--- src/rtl/ldpc_dec_sched.sv ---
`default_nettype none
// ============================================================================
// ldpc_dec_sched: round-robin scheduler sharing one LDPC decoder between two
// requesters, with completion watchdog and decoder recovery. Revision: 1.0
// ============================================================================
module ldpc_dec_sched #(
  parameter int TIMEOUT     = 40,
  parameter int RECOVER_CYC = 2,
  parameter int CNT_W       = 16
) (
  input  logic             clk,
  input  logic             rst,
  input  logic [1:0]       req_valid,
  input  logic [11:0]      req_code0,
  input  logic [11:0]      req_code1,
  output logic [1:0]       req_ready,
  output logic             resp_valid,
  input  logic             resp_ready,
  output logic             resp_id,
  output logic [3:0]       resp_msg,
  output logic             resp_err,
  output logic [11:0]      dec_code,
  output logic             dec_start,
  output logic             dec_rst_n,
  input  logic [3:0]       dec_msg,
  input  logic             dec_tx_en,
  output logic             busy,
  output logic [CNT_W-1:0] done_cnt,
  output logic [CNT_W-1:0] err_cnt
);

  localparam int WD_W = (TIMEOUT > 1) ? $clog2(TIMEOUT) : 1;
  localparam int RC_W = (RECOVER_CYC > 1) ? $clog2(RECOVER_CYC) : 1;

  typedef enum logic [2:0] {
    S_IDLE    = 3'd0,
    S_LAUNCH  = 3'd1,
    S_WAIT    = 3'd2,
    S_RESP    = 3'd3,
    S_RECOVER = 3'd4
  } state_t;

  state_t           state_q, state_d;
  logic             last_grant_q, last_grant_d;
  logic             grant_id_q, grant_id_d;
  logic [11:0]      dec_code_q, dec_code_d;
  logic [WD_W-1:0]  wd_cnt_q, wd_cnt_d;
  logic [RC_W-1:0]  rec_cnt_q, rec_cnt_d;
  logic             resp_id_q, resp_id_d;
  logic [3:0]       resp_msg_q, resp_msg_d;
  logic             resp_err_q, resp_err_d;
  logic [CNT_W-1:0] done_cnt_q, done_cnt_d;
  logic [CNT_W-1:0] err_cnt_q, err_cnt_d;

  logic             winner;
  logic [1:0]       grant_oh;

  // Contention goes to whoever was not served last; otherwise the lone requester.
  always_comb begin
    winner   = (req_valid == 2'b11) ? ~last_grant_q : req_valid[1];
    grant_oh = 2'b00;
    if (state_q == S_IDLE && (|req_valid)) begin
      grant_oh[winner] = 1'b1;
    end
  end

  always_comb begin
    state_d      = state_q;
    last_grant_d = last_grant_q;
    grant_id_d   = grant_id_q;
    dec_code_d   = dec_code_q;
    wd_cnt_d     = wd_cnt_q;
    rec_cnt_d    = rec_cnt_q;
    resp_id_d    = resp_id_q;
    resp_msg_d   = resp_msg_q;
    resp_err_d   = resp_err_q;
    done_cnt_d   = done_cnt_q;
    err_cnt_d    = err_cnt_q;
    case (state_q)
      S_IDLE: begin
        if (|grant_oh) begin
          dec_code_d   = winner ? req_code1 : req_code0;
          grant_id_d   = winner;
          last_grant_d = winner;
          state_d      = S_LAUNCH;
        end
      end
      S_LAUNCH: begin
        wd_cnt_d = '0;
        state_d  = S_WAIT;
      end
      S_WAIT: begin
        // Completion beats the watchdog when both land in the same cycle.
        if (dec_tx_en) begin
          resp_msg_d = dec_msg;
          resp_err_d = 1'b0;
          resp_id_d  = grant_id_q;
          if (done_cnt_q != {CNT_W{1'b1}}) done_cnt_d = done_cnt_q + 1'b1;
          state_d    = S_RESP;
        end else if (wd_cnt_q == WD_W'(TIMEOUT - 1)) begin
          resp_msg_d = 4'h0;
          resp_err_d = 1'b1;
          resp_id_d  = grant_id_q;
          if (err_cnt_q != {CNT_W{1'b1}}) err_cnt_d = err_cnt_q + 1'b1;
          rec_cnt_d  = '0;
          state_d    = S_RECOVER;
        end else begin
          wd_cnt_d = wd_cnt_q + 1'b1;
        end
      end
      S_RECOVER: begin
        if (rec_cnt_q == RC_W'(RECOVER_CYC - 1)) begin
          state_d = S_RESP;
        end else begin
          rec_cnt_d = rec_cnt_q + 1'b1;
        end
      end
      S_RESP: begin
        if (resp_ready) state_d = S_IDLE;
      end
      default: state_d = S_IDLE;
    endcase
  end

  always_ff @(posedge clk) begin
    if (rst) begin
      state_q      <= S_IDLE;
      last_grant_q <= 1'b1;
      grant_id_q   <= 1'b0;
      dec_code_q   <= '0;
      wd_cnt_q     <= '0;
      rec_cnt_q    <= '0;
      resp_id_q    <= 1'b0;
      resp_msg_q   <= '0;
      resp_err_q   <= 1'b0;
      done_cnt_q   <= '0;
      err_cnt_q    <= '0;
    end else begin
      state_q      <= state_d;
      last_grant_q <= last_grant_d;
      grant_id_q   <= grant_id_d;
      dec_code_q   <= dec_code_d;
      wd_cnt_q     <= wd_cnt_d;
      rec_cnt_q    <= rec_cnt_d;
      resp_id_q    <= resp_id_d;
      resp_msg_q   <= resp_msg_d;
      resp_err_q   <= resp_err_d;
      done_cnt_q   <= done_cnt_d;
      err_cnt_q    <= err_cnt_d;
    end
  end

  assign req_ready  = grant_oh;
  assign resp_valid = (state_q == S_RESP);
  assign resp_id    = resp_id_q;
  assign resp_msg   = resp_msg_q;
  assign resp_err   = resp_err_q;
  assign dec_code   = dec_code_q;
  assign dec_start  = (state_q == S_LAUNCH);
  assign dec_rst_n  = !(rst || state_q == S_RECOVER);
  assign busy       = (state_q != S_IDLE);
  assign done_cnt   = done_cnt_q;
  assign err_cnt    = err_cnt_q;

endmodule
`default_nettype wire

--- config.mk ---
export PLATFORM = asap7
export DESIGN_NAME = ldpc_dec_sched
export DESIGN_NICKNAME = d
export VERILOG_FILES = /design/src/rtl/ldpc_dec_sched.sv
export SDC_FILE = /design/constraint.sdc
export NUM_CORES = 1
export LEC_CHECK = 0
export BUFFER_PORTS_ARGS = -buffer_cell BUFx2_ASAP7_75t_R
export CAP_MARGIN = 20
export CORE_UTILIZATION = 45
export CORNER = BC
export CTS_CLUSTER_SIZE = 10
export DETAILED_ROUTE_END_ITERATION = 10
export PLACE_DENSITY = 0.78
export SLEW_MARGIN = 5
export SYNTH_ARGS = -nofsm -noshare
export SYNTH_HDL_FRONTEND = slang
export SYNTH_SLANG_ARGS = --single-unit
--- constraint.sdc ---
# times in ps, capacitances in fF
create_clock -name clk -period 545 [get_ports clk]
set_clock_uncertainty 10 [all_clocks]
set_input_delay 27.25 -clock clk [delete_from_list [all_inputs] [get_ports clk]]
set_output_delay 27.25 -clock clk [all_outputs]
set_load 1 [all_outputs]
==> summary.md <==
| Metric | Value |
|---|---|
| Status | complete, no violations |
| M4 wire len | 106 um |
| Crit path required time | 566 ps |
| WP depth | 5 |
| First-pass GRT wire length | 1537 um |
| Total wire length | 933 um |
| Syn Nets | 403 |
| R2r setup slk | 299 ps |
| Worst-Skew Late Latency | 44 ps |
| Worst-path cell chain | OR5x1 -> OR3x2 -> OR4x1 -> OR2x2 -> AOI21x1 |
| Unrepaired setup endpoints after global routing | no |
| Gpl congestion | 0.5399 |
| Pint | 347.3 uW |
| Capturing point of the worst reg2reg path | done_cnt[15]$_SDFFE_PP0P_ |
| Largest stage delay, worst path | 52 ps |
| CTS Buffer Depth | 2 |
| Combinational power share | 36.5% |
| CTS Buf Count | 9 |
| NumNets Final | 515 |
| Psw | 171.9 uW |
| Die height | 12.12 um |
| TNS Setup | 0 ps |
| # port buffers | 89 |
| H-tree depth | 3 |
| Critical Path End Type | flop |
| Vias in the first global route | 3379 |
| M2 Wirelength | 372 um |
| Worst-path fanout max | 8 |
| R2r worst-path depth | 5 |
| Crit path launch | done_cnt[3]$_SDFFE_PP0P_ |
| Vias per cell | 6.579 |
| Type of origin of the critical path | flop |
| Reg clk slew, reported paths | 21 ps |
| CTS tree | built |
| Synthesized flop and latch total | 62 |
| # IOs | 90 |
| CTS resizes | 0 |
| Worst path top cell family by delay | simple AND/OR/NAND/NOR gates |
| Slew headroom | 72.32% |
| Clock Power Share | 20.8% |
| Largest net degree at the start of global routing | 51 |
| Crit Path Category | reg2reg |
| Crit path time final | 245.6 ps |
| R2R Path Start | done_cnt[3]$_SDFFE_PP0P_ |
| Setup crit end | done_cnt[15]$_SDFFE_PP0P_ |
| M3 Wirelength | 417 um |
| Leak | 0.03468 uW |
| Mapped Cells | 369 |
| Mapped Avg Cell Area | 0.1249 um2 |
| Drt wl/cell | 1.666 um |
| Die X | 12.12 um |
| Max Clk Rate | 4072 MHz |
| Final Hold Vio Count | 0 |
| Residual DRC count | 0 |
| GRT Overall Usage | 7.873% |
| Worst IR Drop VDD | 3.343 mV |
| Clock sinks | 62 |
| Switching share of power | 33.10% |
| CP Data Arrival Time | 266 ps |
| Pwr dens | 9088 nW/um2 |
| 1st-iter DRT viols | 98 |
| Synth Warn # | 1 |
| Post-Syn Area | 46.07 um2 |
| Hold Path Class | in2reg |
| Final period util | 45.06% |
| Slew @ Worst Pin | 88.58 ps |
| # rows | 37 |
| Ys async rst share | 0% |
| Antenna Cells | 0 |
| Final HPWL DP | 675.8 um |
| Layout area overhead | 24.02% |
| Setup Viol. Count Final | 0 |
| Drt first pass iters | 4 |
| Die area | 146.8 um2 |
| Gr ovfl total | 0 |
| Seq pwr share | 42.8% |
| Design Power | 519.3 uW |
| Max cap viols | 0 |
| Share of cells above drive strength 1 | 42.18% |
| Via count | 3684 |
| Slowest cell on crit path | DFFHQNx1 |
| Primary FF master, synth | DFFHQNx1 |
| Initial core utilization | 45.92% |
| Synth unique cells | 32 |
| Clk root buf | BUFx2 |
| Post-route antenna net violation count | 0 |
| Seq/Total Area, Yosys | 39.24% |
| Core Area | 100.3 um2 |
| Buf/Inv on CP | 0 |
| Final Slew Violations | 0 |
==> worst register-to-register path, stage delays in order (launching register included) <==
cell      delay, ps
DFFHQNx1         52
OR5x1            48
OR3x2            36
OR4x1            49
OR2x2            29
AOI21x1           9
==> power groups by stage <==
stage / sequential (uW) / combinational [uW] / clock (uW)
6_report: 222 / 189 / 108
5_1_grt: 223 / 199 / 115
4_1_cts: 222 / 188 / 109
3_5_place_dp: 229 / 172 / 0
3_3_place_gp: 229 / 171 / 0
2_1_floorplan: 225 / 145 / 0
==> cells by family after synthesis <==
kind of cell / after synthesis / share of synthesized area (%)
AND/OR/NAND/NOR: 146 / 30.09
buffers and inverters: 80 / 8.861
AO/OA/AOI/OAI: 73 / 18.99
flip-flops: 62 / 39.24
XOR/XNOR: 8 / 2.816
==> synthesized netlist by cell type, drive strengths merged (8+ instances only) <==
cell / instances / share of area, %
INV: 63 / 6.0
DFFHQN: 62 / 39
AND2: 28 / 5.3
NOR2: 25 / 4.7
OR3: 23 / 4.4
BUF: 17 / 2.9
OR4: 17 / 4.0
AND3: 16 / 3.1
AO21: 16 / 3.0
OA211: 14 / 3.5
NAND2: 13 / 2.5
AO221: 12 / 3.8
OAI21: 9 / 2.3
XNOR2: 8 / 2.8
==> area by class of cell <==
cell class | instances | area [um2]
fillers | 514 | 43.20
inverters | 63 | 2.756
multi-input cells | 227 | 23.91
repair buffers | 118 | 8.865
clock buffers | 16 | 1.371
well taps | 74 | 2.158
flip-flops and latches | 62 | 18.08
==> layout by cell type, fill, tap and decap left out, types with 4 or more instances in the layout <==
cell type,count
AND2x2,28
AND3x1,15
AND4x1,5
AO21x1,16
AO221x1,12
AO32x1,4
AOI211x1,4
AOI21x1,6
BUFx2,130
DFFHQNx1,62
INVx1,63
NAND2x1,13
NOR2x1,25
NOR3x1,4
OA211x2,14
OA21x2,6
OAI21x1,9
OR2x2,6
OR3x1,21
OR4x1,11
OR4x2,6
OR5x1,4
XNOR2x2,7
==> how the worst min path moves through the flow <==
stage / startpoint / endpoint / depth (start not counted)
2_1_floorplan: err_cnt[15]$_SDFFE_PP0P_ / err_cnt[15]$_SDFFE_PP0P_ / 1
3_3_place_gp: wd_cnt_q[4]$_SDFFE_PP0P_ / wd_cnt_q[4]$_SDFFE_PP0P_ / 1
3_5_place_dp: err_cnt[3]$_SDFFE_PP0P_ / err_cnt[3]$_SDFFE_PP0P_ / 1
4_1_cts: req_code0[0] / dec_code[0]$_SDFFE_PP0P_ / 3
5_1_grt: req_code0[7] / dec_code[7]$_SDFFE_PP0P_ / 3
6_report: req_code0[8] / dec_code[8]$_SDFFE_PP0P_ / 3
==> per-layer routing <==
layer | share of wire, % | GRT usage, %
M2 | 40 | 18.64
M3 | 45 | 14.37
M4 | 11 | 2.621
M5 | 3.9 | 3.102
M6 | 0 | 0
M7 | 0 | 0
==> registers in the layout, summed over array words and instances, names as in the netlist <==
| register | count |
|---|---|
| dec_code | 12 |
| done_cnt | 16 |
| err_cnt | 16 |
| grant_id_q | 1 |
| last_grant_q | 1 |
| rec_cnt_q | 1 |
| resp_err | 1 |
| resp_id | 1 |
| resp_msg | 4 |
| state_q | 3 |
| wd_cnt_q | 6 |
==> what timing repair did <==
item | CTS | global route
setup buffers | 0 | 0
hold buffers | 25 | 2
hold endpoints to repair | 18 | 2
==> stage by stage <==
| stage | cell area (um2) | hold slack, ps | setup slack (ps) | utilization, % | std cells |
|---|---|---|---|---|---|
| after floorplan | 46.07 | 27.23 | 321.2 | - | 369 |
| after global placement | 53.39 | 28.96 | 268.6 | 53.21 | 515 |
| after detailed placement | 53.39 | 29.04 | 267.4 | 53.21 | 515 |
| final | 57.14 | 2.298 | 299.4 | 56.95 | 560 |
| after CTS | 56.59 | 0.07189 | 299.8 | 56.39 | 556 |
| after global routing | 57.14 | 0.1441 | 291.7 | 56.95 | 560 |
No activity file was read; power rests on OpenSTA's default activity.
